===== src/rtl/avg_pool_2x2.sv =====
// 2x2 average pooling of a raster pixel stream: horizontal pair sums of even
// rows wait in a half-width line buffer and combine with the odd-row pairs.
module avg_pool_2x2 #(
    parameter int IMG_ROW = 540,
    parameter int IMG_COL = 540
) (
    input  logic       clk,
    input  logic       rst,
    input  logic       clear_i,
    input  logic [7:0] data_i,
    input  logic       valid_i,
    output logic [7:0] data_o,
    output logic       valid_o,
    output logic       done_o,
    output logic [8:0] out_row_o,
    output logic [8:0] out_col_o
);

    localparam int HALF_COL = IMG_COL / 2;
    localparam logic [9:0] LAST_IN_COL  = 10'(IMG_COL - 1);
    localparam logic [9:0] LAST_IN_ROW  = 10'(IMG_ROW - 1);
    localparam logic [8:0] LAST_OUT_COL = 9'(IMG_COL / 2 - 1);
    localparam logic [8:0] LAST_OUT_ROW = 9'(IMG_ROW / 2 - 1);

    logic [9:0] in_col, in_row;
    logic [8:0] out_col, out_row;
    logic [7:0] px_prev;
    logic [8:0] line_buf [HALF_COL];

    logic [8:0] pair;
    logic [8:0] buf_idx;
    logic [9:0] sum;
    logic [7:0] avg;
    logic       accept, write_line, emit;

    // NOTE: every always_comb output gets a value on every path, so no latch is inferred.
    always_comb begin
        accept     = valid_i && !clear_i && !rst;
        pair       = {1'b0, px_prev} + {1'b0, data_i};
        buf_idx    = in_col[9:1];
        sum        = {1'b0, line_buf[buf_idx]} + {1'b0, pair};
        avg        = 8'((sum + 10'd2) >> 2);
        write_line = accept && in_col[0] && !in_row[0];
        emit       = accept && in_col[0] && in_row[0];
    end

    // NOTE: the line buffer has no reset; each entry is rewritten on an even
    // row before an odd row reads it, so clearing it would only cost logic.
    always_ff @(posedge clk) begin
        if (write_line) begin
            line_buf[buf_idx] <= pair;
        end
    end

    // NOTE: sequential state uses non-blocking assignments so every register
    // samples pre-edge values regardless of statement order.
    always_ff @(posedge clk) begin
        if (rst || clear_i) begin
            in_col    <= '0;
            in_row    <= '0;
            out_col   <= '0;
            out_row   <= '0;
            px_prev   <= '0;
            data_o    <= '0;
            valid_o   <= 1'b0;
            done_o    <= 1'b0;
            out_row_o <= '0;
            out_col_o <= '0;
        end else begin
            data_o  <= '0;
            valid_o <= 1'b0;
            done_o  <= 1'b0;
            if (valid_i) begin
                if (in_col == LAST_IN_COL) begin
                    in_col <= '0;
                    in_row <= (in_row == LAST_IN_ROW) ? '0 : in_row + 10'd1;
                end else begin
                    in_col <= in_col + 10'd1;
                end
                if (!in_col[0]) begin
                    px_prev <= data_i;
                end
            end
            if (emit) begin
                data_o    <= avg;
                valid_o   <= 1'b1;
                done_o    <= (out_row == LAST_OUT_ROW) && (out_col == LAST_OUT_COL);
                out_row_o <= out_row;
                out_col_o <= out_col;
                if (out_col == LAST_OUT_COL) begin
                    out_col <= '0;
                    out_row <= (out_row == LAST_OUT_ROW) ? '0 : out_row + 9'd1;
                end else begin
                    out_col <= out_col + 9'd1;
                end
            end
        end
    end

endmodule


===== config.mk =====
export PLATFORM = ihp-sg13g2
export DESIGN_NAME = avg_pool_2x2
export DESIGN_NICKNAME = d
export VERILOG_FILES = /design/src/rtl/avg_pool_2x2.sv
export SDC_FILE = /design/constraint.sdc
export NUM_CORES = 2
export LEC_CHECK = 0
export BUFFER_PORTS_ARGS = -buffer_cell sg13g2_buf_1
export CAP_MARGIN = 0
export CORE_ASPECT_RATIO = 1.5
export CORE_UTILIZATION = 62
export CTS_CLUSTER_SIZE = 5
export DETAILED_ROUTE_END_ITERATION = 7
export GPL_TIMING_DRIVEN = 0
export PLACE_DENSITY = 0.83
export SYNTH_ARGS = -nofsm -noshare
export SYNTH_HDL_FRONTEND = slang
export SYNTH_SLANG_ARGS = --single-unit
export TNS_END_PERCENT = 1

===== constraint.sdc =====
create_clock -name clk -period 3.9 [get_ports clk]
set_clock_uncertainty 0.15 [all_clocks]
set_input_delay 0.39 -clock clk [delete_from_list [all_inputs] [get_ports clk]]
set_output_delay 0.39 -clock clk [all_outputs]
set_load 0.02 [all_outputs]

===== ihp-sg13g2_excerpts/config.mk =====
# From ihp-sg13g2/config.mk (excerpt)
# A value set with ?= is a default, which the design's own settings replace.
export DONT_USE_CELLS += \
sg13g2_lgcp_1 \
sg13g2_sighold \
sg13g2_slgcp_1 \
sg13g2_dfrbp_2
export CORE_MARGIN ?= 17.5
export PLACE_DENSITY ?= 0.65
export MIN_ROUTING_LAYER    ?= Metal2
export MAX_ROUTING_LAYER    ?= Metal5

===== ihp-sg13g2_excerpts/tech.lef =====
# From ihp-sg13g2/lef/sg13g2_tech.lef (excerpt)
LAYER Metal1
  TYPE ROUTING ;
  DIRECTION HORIZONTAL ;
  PITCH 0.42 ;
  WIDTH 0.16 ;
END Metal1
LAYER Metal2
  TYPE ROUTING ;
  DIRECTION VERTICAL ;
  PITCH 0.48 ;
  WIDTH 0.20 ;
END Metal2
LAYER Metal3
  TYPE ROUTING ;
  DIRECTION HORIZONTAL ;
  PITCH 0.42 ;
  WIDTH 0.20 ;
END Metal3
LAYER Metal4
  TYPE ROUTING ;
  DIRECTION VERTICAL ;
  PITCH 0.48 ;
  WIDTH 0.20 ;
END Metal4
LAYER Metal5
  TYPE ROUTING ;
  DIRECTION HORIZONTAL ;
  PITCH 0.42 ;
  WIDTH 0.20 ;
END Metal5
# From ihp-sg13g2/lef/sg13g2_stdcell.lef (excerpt)
SITE CoreSite
  CLASS CORE ;
  SIZE 0.48 BY 3.78 ;
END CoreSite

===== ihp-sg13g2_excerpts/setRC.tcl =====
# From ihp-sg13g2/setRC.tcl (excerpt)
# Resistance in kohm and capacitance in pF, per um of wire. Final timing uses extracted values instead.
set_layer_rc -layer Metal2 -resistance 2.53519E-03 -capacitance 1.69121E-04
set_layer_rc -layer Metal3 -resistance 1.54329E-03 -capacitance 1.82832E-04
set_layer_rc -layer Metal4 -resistance 6.31424E-04 -capacitance 1.66454E-04
set_layer_rc -layer Metal5 -resistance 6.84051E-04 -capacitance 8.57431E-05
set_wire_rc -signal -resistance 2.07259E-03 -capacitance 1.73072E-04
set_wire_rc -clock -resistance 2.48603E-03 -capacitance 1.44812E-04

===== ihp-sg13g2_excerpts/cells.lib =====
/* An excerpt, not the whole library; the values are those that the flow read. Cells: for some kinds
   of gate, the type with the most total area after synthesis. Some cells of the worst setup path
   after synthesis are included. Delay tables are given for some arcs of that path. Other cells,
   attributes and tables are omitted. */
/* ihp-sg13g2/lib/sg13g2_stdcell_typ_1p20V_25C.lib */
library (sg13g2_stdcell_typ_1p20V_25C) {
  delay_model : table_lookup;
  capacitive_load_unit (1,pf);
  leakage_power_unit : "1pW";
  time_unit : "1ns";
  voltage_unit : "1V";
  input_threshold_pct_fall : 50;
  input_threshold_pct_rise : 50;
  nom_temperature : 25;
  nom_voltage : 1.2;
  output_threshold_pct_fall : 50;
  output_threshold_pct_rise : 50;
  slew_lower_threshold_pct_fall : 20;
  slew_lower_threshold_pct_rise : 20;
  slew_upper_threshold_pct_fall : 80;
  slew_upper_threshold_pct_rise : 80;
  operating_conditions (sg13g2_stdcell_typ_1p20V_25C) {
    process : 1;
    temperature : 25;
    voltage : 1.2;
  }
  lu_table_template (TIMING_DELAY_7x7ds1) {
    variable_1 : input_net_transition;
    variable_2 : total_output_net_capacitance;
  }
  cell (sg13g2_and4_1) {
    area : 14.5152;
    pin (X) {
      direction : "output";
      function : "(A*B*C*D)";
      timing () {
        related_pin : "A";
        timing_sense : positive_unate;
        timing_type : combinational;
        cell_rise (TIMING_DELAY_7x7ds1) {
          index_1 ("0.0186, 0.0966, 0.174, 0.3294, 0.6408, 1.263, 2.5074");
          index_2 ("0.001, 0.0234, 0.039, 0.0648, 0.108, 0.18, 0.3");
          values ( \
            "0.113783, 0.19665, 0.242218, 0.314731, 0.434768, 0.634549, 0.966897", \
            "0.14386, 0.227413, 0.2729, 0.345443, 0.465448, 0.665044, 0.997441", \
            "0.168425, 0.252895, 0.298685, 0.371451, 0.491633, 0.691146, 1.02355", \
            "0.205512, 0.291996, 0.338017, 0.410977, 0.531537, 0.730977, 1.06367", \
            "0.258575, 0.351427, 0.397371, 0.469836, 0.589715, 0.788515, 1.12142", \
            "0.332953, 0.439785, 0.486001, 0.559043, 0.678693, 0.87797, 1.20978", \
            "0.438103, 0.566954, 0.618976, 0.693217, 0.813993, 1.01386, 1.3455" \
          );
        }
      }
    }
    pin (A) {
      direction : "input";
      capacitance : 0.00236977;
    }
    pin (B) {
      direction : "input";
      capacitance : 0.00249579;
    }
    pin (C) {
      direction : "input";
      capacitance : 0.00249119;
    }
    pin (D) {
      direction : "input";
      capacitance : 0.00249915;
    }
  }
  cell (sg13g2_buf_16) {
    area : 45.36;
    pin (X) {
      direction : "output";
      function : "A";
      timing () {
        related_pin : "A";
        timing_sense : positive_unate;
        timing_type : combinational;
        cell_rise (TIMING_DELAY_7x7ds1) {
          index_1 ("0.0186, 0.0966, 0.174, 0.3294, 0.6408, 1.263, 2.5074");
          index_2 ("0.001, 0.3744, 0.624, 1.0368, 1.728, 2.88, 4.8");
          values ( \
            "0.0559696, 0.129942, 0.174003, 0.246122, 0.366899, 0.567565, 0.901839", \
            "0.09361, 0.168776, 0.212744, 0.284899, 0.405533, 0.606663, 0.940961", \
            "0.118026, 0.195208, 0.238981, 0.311206, 0.431669, 0.632459, 0.966917", \
            "0.153532, 0.234971, 0.278392, 0.350112, 0.470125, 0.670778, 1.00496", \
            "0.20233, 0.294003, 0.336776, 0.408536, 0.527923, 0.72739, 1.06152", \
            "0.267844, 0.375442, 0.419163, 0.490642, 0.60992, 0.808407, 1.14129", \
            "0.357741, 0.487835, 0.534002, 0.609052, 0.728364, 0.926306, 1.25873" \
          );
        }
      }
    }
    pin (A) {
      direction : "input";
      capacitance : 0.0170499;
    }
  }
  cell (sg13g2_dfrbpq_1) {
    area : 48.9888;
    cell_leakage_power : 510.516;
    pin (Q) {
      direction : "output";
      function : "IQ";
    }
    pin (CLK) {
      direction : "input";
      capacitance : 0.00276968;
    }
    pin (D) {
      direction : "input";
      capacitance : 0.00141962;
    }
    pin (RESET_B) {
      direction : "input";
      capacitance : 0.00508666;
    }
    ff (IQ,IQN) {
      clear : "RESET_B'";
      clocked_on : "CLK";
      next_state : "D";
    }
  }
  cell (sg13g2_mux4_1) {
    area : 38.1024;
    cell_leakage_power : 464.975;
    pin (X) {
      direction : "output";
      function : "(A0*(!S0*!S1))+(A1*(S0*!S1))+(A2*(!S0*S1))+(A3*(S0*S1))";
    }
    pin (A0) {
      direction : "input";
      capacitance : 0.0027824;
    }
    pin (A1) {
      direction : "input";
      capacitance : 0.00275974;
    }
    pin (A2) {
      direction : "input";
      capacitance : 0.00278105;
    }
    pin (A3) {
      direction : "input";
      capacitance : 0.00284281;
    }
    pin (S0) {
      direction : "input";
      capacitance : 0.00824878;
    }
    pin (S1) {
      direction : "input";
      capacitance : 0.00501805;
    }
  }
  cell (sg13g2_nand2_1) {
    area : 7.2576;
    cell_leakage_power : 81.2456;
    pin (Y) {
      direction : "output";
      function : "!(A*B)";
    }
    pin (A) {
      direction : "input";
      capacitance : 0.00288593;
    }
    pin (B) {
      direction : "input";
      capacitance : 0.00297812;
    }
  }
  cell (sg13g2_o21ai_1) {
    area : 9.072;
    cell_leakage_power : 126.64;
    pin (Y) {
      direction : "output";
      function : "!((A1+A2)*B1)";
    }
    pin (A1) {
      direction : "input";
      capacitance : 0.00337155;
    }
    pin (A2) {
      direction : "input";
      capacitance : 0.0033406;
    }
    pin (B1) {
      direction : "input";
      capacitance : 0.00320963;
    }
  }
}

Word level (Yosys, flattened, before mapping)

Memories as Yosys holds them, arrays and structs flattened. A register that Yosys moved wholly into a read port is not among the register bits.
Index checks and enable logic that the tools add are counted.

Register bits: 74
Bits in writable memories: 2430
Input port bits: 12
Output and inout bits: 28
Word-level logic and storage cells: 47
Memories kept: 1

Add/subtract/negate cells: 7
Equal/unequal tests: 4
Muxes and demuxes: 9
Bitwise gates (word level): 2
Reductions and logical operators: 14

Memories:

| name     | depth | bits a word | read ports | clocked after Yosys merged registers in | wr ports | RTL line | RTL |
|---|---|---|---|---|---|---|---|
| line_buf | 270   | 9           | 1          | 1                                       | 1        | 28       | `logic [8:0] line_buf [HALF_COL];` |

Operator list:

| cell                  | number |
|---|---|
| $mux 9                | 4 |
| $add 10x1->10 const B | 2 |
| $eq 10x10->1 const B  | 2 |
| $mux 10               | 2 |
| $add 9x1->9 const B   | 2 |
| $eq 9x9->1 const B    | 2 |
| $add 10x2->10 const B | 1 |
| $add 9x9->10          | 1 |
| $add 8x8->9           | 1 |
| $logic_and 1x1->1     | 6 |
| $reduce_and 2->1      | 3 |
| $logic_not 1->1       | 3 |
| $mux 1                | 3 |
| $not 1->1             | 2 |
| $reduce_or 2->1       | 1 |
| $logic_or 1x1->1      | 1 |

Depth between registers and ports, before layout

Word-level depth: 7
Mapped depth: 23
Mapped depth without buffers: 14

Worst setup path before layout

OpenSTA, ideal clock, no wires.

Kind: reg-to-reg
Start: register (tool-made name)
End: register data_o[6]
Setup time: 0.122 ns
Data arrival time: 2.495 ns
Data required time: 3.628 ns
Path slack: 1.134 ns
Stages on the path, launching flop included: 20
Path buffers: 7
Clock period less this slack: 2.766 ns
Path through: dfrbpq_1 buf_16 buf_16 buf_8 buf_8 buf_4 buf_4 mux4_1 mux4_1 mux4_1 mux2_1 nor2_1 nor3_1 a21oi_1 nand2b_1 buf_1 nand2b_1 a21o_1 and4_1 mux2_1

RTL lines:

| what                 | RTL line | RTL |
|---|---|---|
| end signal, assigned | 85       | `data_o <= avg;` |
| end, declared        | 12       | `output logic [7:0] data_o,` |

Cells and area after synthesis, for the excerpt's cell types

Instances and area:

| cell type        | number | total area (µm²) |
|---|---|---|
| dfrbpq_1         | 2504   | 122668.0 |
| mux4_1           | 574    | 21870.8 |
| o21ai_1          | 1544   | 14007.2 |
| nand2_1          | 1720   | 12483.1 |
| buf_16           | 42     | 1905.1 |
| and4_1           | 3      | 43.5 |
| other types (35) | 3428   | 41914.6 |
| total            | 9815   | 214892.2 |

Worst setup path after synthesis, arc by arc

OpenSTA, ideal clock, no wires.

Kind: reg-to-reg
Launch clock arrival: 0.0000 ns

Arc by arc:

| cell type | pins     | edge in and out | input slew (ns) | fanout | load (pF) | cell delay (ns) | arrival at the output (ns) |
|---|---|---|---|---|---|---|---|
| dfrbpq_1  | CLK -> Q | rise -> rise    | 0.0000          | 1      | 0.0173    | 0.1948          | 0.1948 |
| buf_16    | A -> X   | rise -> rise    | 0.0798          | 8      | 0.0924    | 0.1039          | 0.2987 |
| buf_16    | A -> X   | rise -> rise    | 0.0391          | 10     | 0.0924    | 0.0840          | 0.3827 |
| buf_8     | A -> X   | rise -> rise    | 0.0375          | 10     | 0.0913    | 0.1005          | 0.4832 |
| buf_8     | A -> X   | rise -> rise    | 0.0586          | 10     | 0.0721    | 0.1033          | 0.5865 |
| buf_4     | A -> X   | rise -> rise    | 0.0501          | 10     | 0.0923    | 0.1628          | 0.7493 |
| buf_4     | A -> X   | rise -> rise    | 0.1060          | 10     | 0.0983    | 0.1965          | 0.9458 |
| mux4_1    | S0 -> X  | rise -> fall    | 0.1123          | 1      | 0.0028    | 0.2461          | 1.1919 |
| mux4_1    | A3 -> X  | fall -> fall    | 0.0384          | 1      | 0.0027    | 0.1856          | 1.3775 |
| mux4_1    | A1 -> X  | fall -> fall    | 0.0393          | 1      | 0.0027    | 0.1761          | 1.5536 |
| mux2_1    | A0 -> X  | fall -> fall    | 0.0392          | 1      | 0.0028    | 0.1117          | 1.6653 |
| nor2_1    | B -> Y   | fall -> rise    | 0.0354          | 1      | 0.0030    | 0.0523          | 1.7176 |
| nor3_1    | C -> Y   | rise -> fall    | 0.0473          | 1      | 0.0028    | 0.0372          | 1.7547 |
| a21oi_1   | B1 -> Y  | fall -> rise    | 0.0400          | 4      | 0.0135    | 0.1277          | 1.8824 |
| nand2b_1  | A_N -> Y | rise -> rise    | 0.1393          | 1      | 0.0023    | 0.1009          | 1.9833 |
| buf_1     | A -> X   | rise -> rise    | 0.0342          | 4      | 0.0115    | 0.0871          | 2.0704 |
| nand2b_1  | A_N -> Y | rise -> rise    | 0.0568          | 1      | 0.0027    | 0.0734          | 2.1438 |
| a21o_1    | B1 -> X  | rise -> rise    | 0.0398          | 1      | 0.0024    | 0.0662          | 2.2099 |
| and4_1    | A -> X   | rise -> rise    | 0.0285          | 1      | 0.0051    | 0.1328          | 2.3427 |
| mux2_1    | S -> X   | rise -> fall    | 0.0468          | 1      | 0.0014    | 0.1520          | 2.4946 |

Data arrival time: 2.4946 ns
Data required time: 3.6282 ns
Path slack: 1.1336 ns

==> impl_metrics.yaml <==
run_status:
  outcome: "complete, but fails checks"
  violations: "design-rule violations, max-fanout violations, negative setup slack"
yosys:
  yosysWarnings: 1
  ys_seq_area_frac: 0.571
  yosys_register_bits: 2504
  yosysTopAreaCellShare: 0.571
  yosysUniqueCellTypes: 41
  synth_top_cell_by_area: "dfrbpq_1"
  syn_inst: 9815
  synthFlopType: "dfrbpq_1"
  netlist_area_mm2: 0.215
  synth.avg_cell_area_um2: 21.9
  synth_area_leaders: "dfrbpq_1, mux4_1, mux2_1, o21ai_1, nand2_1"
routing:
  wl_metal4_mm: 317
  dr_wl_metal3_mm: 309
  avgViaCountPerCell: 9.07
  routed.top_layer: "Metal5"
  wl_per_cell_um: 72.2
  drt-total-wl_mm: 1020
  wl_metal2_mm: 342
  drt_iter0_markers: 26500
  ant_nets: 0
  drcViolationCount: 119
  num_vias: 129000
  drt_pass1_iterations: 8
global_route:
  grt_pass1_wl_mm: 1230
  grt_max_degree: 17
  grt_pass1_vias: 105000
  grt-ovfl-total: 0
  grtUsageTotal: 0.304
  antenna_found_initial: 8
timing:
  setup_tns_ns: -15.36
  period_needed_ns: 4.61
  drv_fanout: 11
  relSlewSlack: 0.665
  setup_viol_count_final: 146
  rsz0062_at_grt: "yes"
  max_freq_mhz: 217
  fin_ws_ns: -0.705
  tightest_slew_ns: 0.839
  slew_viol_final: 0
  hold_violations: 0
  fin_crit_sh: 1.18
run:
  drv_cap: 0
power_and_ir_drop:
  p_leak_uw: 7.06
  power.switching_uw: 12800
  p_sw_frac: 0.178
  comb_power_share: 0.033
  p_clk_frac: 0.485
  ir_drop_v: 0.00920
  power_density_mw_per_mm2: 259
  power.internal_uw: 59400
  pwr-share-seq: 0.483
floorplan:
  start_util: 0.623
  dieWidth_um: 516
  io_pins: 40
  die-area_mm2: 0.390
  dieHeight_um: 756
  n_tap_cell: 0
  num_rows: 190
  coreArea_mm2: 0.345
clock_tree:
  cts_buffers: 638
  clk_pin_slew_worst_paths_ns: 0.02
  htreeDepth: 7
  cts_tree: "built"
  root_buffer: "buf_16"
  clockBufferDepth: 4
  cts_sinks: 2504
  clk_latency_ns: 0.67
setup_path:
  path_max_fanout: 8
  worstSetupStartpointType: "register"
  required_ns: 4.23
  cp_data_arrival_time_ns: 4.94
  end_kind: "register"
  path_class: "register to register"
cells_and_area:
  syn_to_final_growth_pct: 29.8
  mostFrequentLayoutCells: "tiehi, dfrbpq_1, nand2_1"
  final_common_cell: "tiehi"
  num-fill-cells: 9529
  layout-drive-gt1-share: 0.0978
  nNetsFinal: 14200
  post-route-util: 0.809
placed_design:
  portBuffers: 31
  gp_congestion: 0.687
  hpwl_mm: 666
min_path:
  hold_start: "line_buf[157][8]$_DFFE_PP_"
  min_path_type: "register to register"
-- cell families (layout without fill, tap and decap cells) --
kind of cell | after synthesis | after routing | share of synthesized area
simple gates | 2525 | 2525 | 0.0908
mux | 1678 | 1678 | 0.195
xor+xnor | 55 | 55 | 0.00372
flops | 2504 | 2504 | 0.571
other cells | 1 | 2522 | 0.0000338
buf+inv | 1153 | 2998 | 0.0572
compound gates | 1899 | 1899 | 0.0824
-- registers in the layout, summed over array words and instances (netlist names), named ones only --
| name | flops |
|---|---|
| in_col | 10 |
| px_prev | 8 |
| out_col_o | 9 |
| done_o | 1 |
| line_buf | 2430 |
| out_row | 9 |
| data_o | 8 |
| valid_o | 1 |
| out_col | 9 |
| out_row_o | 9 |
| in_row | 1 |
-- power groups by stage --
| stage | logic, uW | registers (uW) | clock network (uW) |
|---|---|---|---|
| 2_1_floorplan | 912 | 35100 | 0 |
| 3_3_place_gp | 1530 | 35100 | 0 |
| 3_5_place_dp | 1810 | 35100 | 0 |
| 4_1_cts | 1900 | 34900 | 33700 |
| 5_1_grt | 2290 | 34900 | 35300 |
| 6_report | 2360 | 34900 | 35000 |
-- metrics by stage --
step | instances | hold WS (ns) | area [um2] | setup slack, ns | power, uW
after floorplan | 12300 | 0.110 | 233000 | 1.13 | 36000
after global placement | 12300 | 0.120 | 233000 | -0.918 | 36600
after detailed placement | 13300 | 0.125 | 240000 | -6.05 | 36900
after CTS | 14100 | 0.0181 | 276000 | -0.223 | 70400
after global routing | 14200 | 0.146 | 279000 | -0.391 | 72400
final | 14200 | 0.132 | 279000 | -0.705 | 72200
-- what timing repair did --
action,CTS,global route
pin swaps,54,68
gates cloned,0,0
endpoints found under the hold margin,10,3
hold buffers,11,1
setup endpoints to repair,29,146
setup buffers,132,79
resized for setup,687,186
-- layer usage --
metal / up-vias / track usage
Metal1: 43500 / -
Metal2: 59600 / 0.596
Metal3: 18800 / 0.360
Metal4: 6831 / 0.279
Metal5: - / 0.0245
-- final cells by class --
type | count | area, um2 | area share
Clock inverter | 1 | 5.44 | 0.0000195
Sequential cell | 2504 | 123000 | 0.440
Multi-Input combinational cell | 6157 | 80200 | 0.288
Inverter | 36 | 249 | 0.000891
Tie cell | 2504 | 18200 | 0.0652
Clock buffer | 649 | 29400 | 0.106
Timing Repair Buffer | 1200 | 14300 | 0.0511
Buffer | 1112 | 13800 | 0.0493
Antenna cell | 18 | 98.0 | 0.000351
-- worst paths after layout --
path                                                   end  slack, ns  cells past startpoint
worst max-delay path                  data_o[6]$_SDFF_PP0_      -0.71                     21
worst min-delay path            line_buf[157][8]$_DFFE_PP_       0.13                      2
worst max register to register        data_o[6]$_SDFF_PP0_      -0.71                     21
worst min register to register  line_buf[157][8]$_DFFE_PP_       0.13                      2
-- Yosys cell counts, drive strengths merged (31+ instances only) --
cell    number
nor2b       72
dfrbpq    2504
mux4       574
buf       1117
mux2      1104
inv         36
a22oi       92
nand2b     100
nor4        42
a21oi      201
nand2     1720
xnor2       41
and2        51
a221oi      48
nor2       364
nand3       71
nand4       31
o21ai     1544
-- critical path, cell delays in order, from the launching register on --
cell	delay, ns
dfrbpq_2	0.25
buf_16	0.11
buf_8	0.08
buf_16	0.07
buf_16	0.08
buf_16	0.11
buf_1	0.25
mux4_1	0.38
o21ai_1	0.32
a221oi_1	0.22
o21ai_1	0.51
nor4_2	0.24
o21ai_1	0.28
and3_2	0.22
a21o_1	0.09
buf_4	0.12
nor4_2	0.06
nor4_2	0.19
buf_1	0.12
nand4_1	0.13
and4_1	0.14
mux2_1	0.14
(Power assumes the default switching activity.)
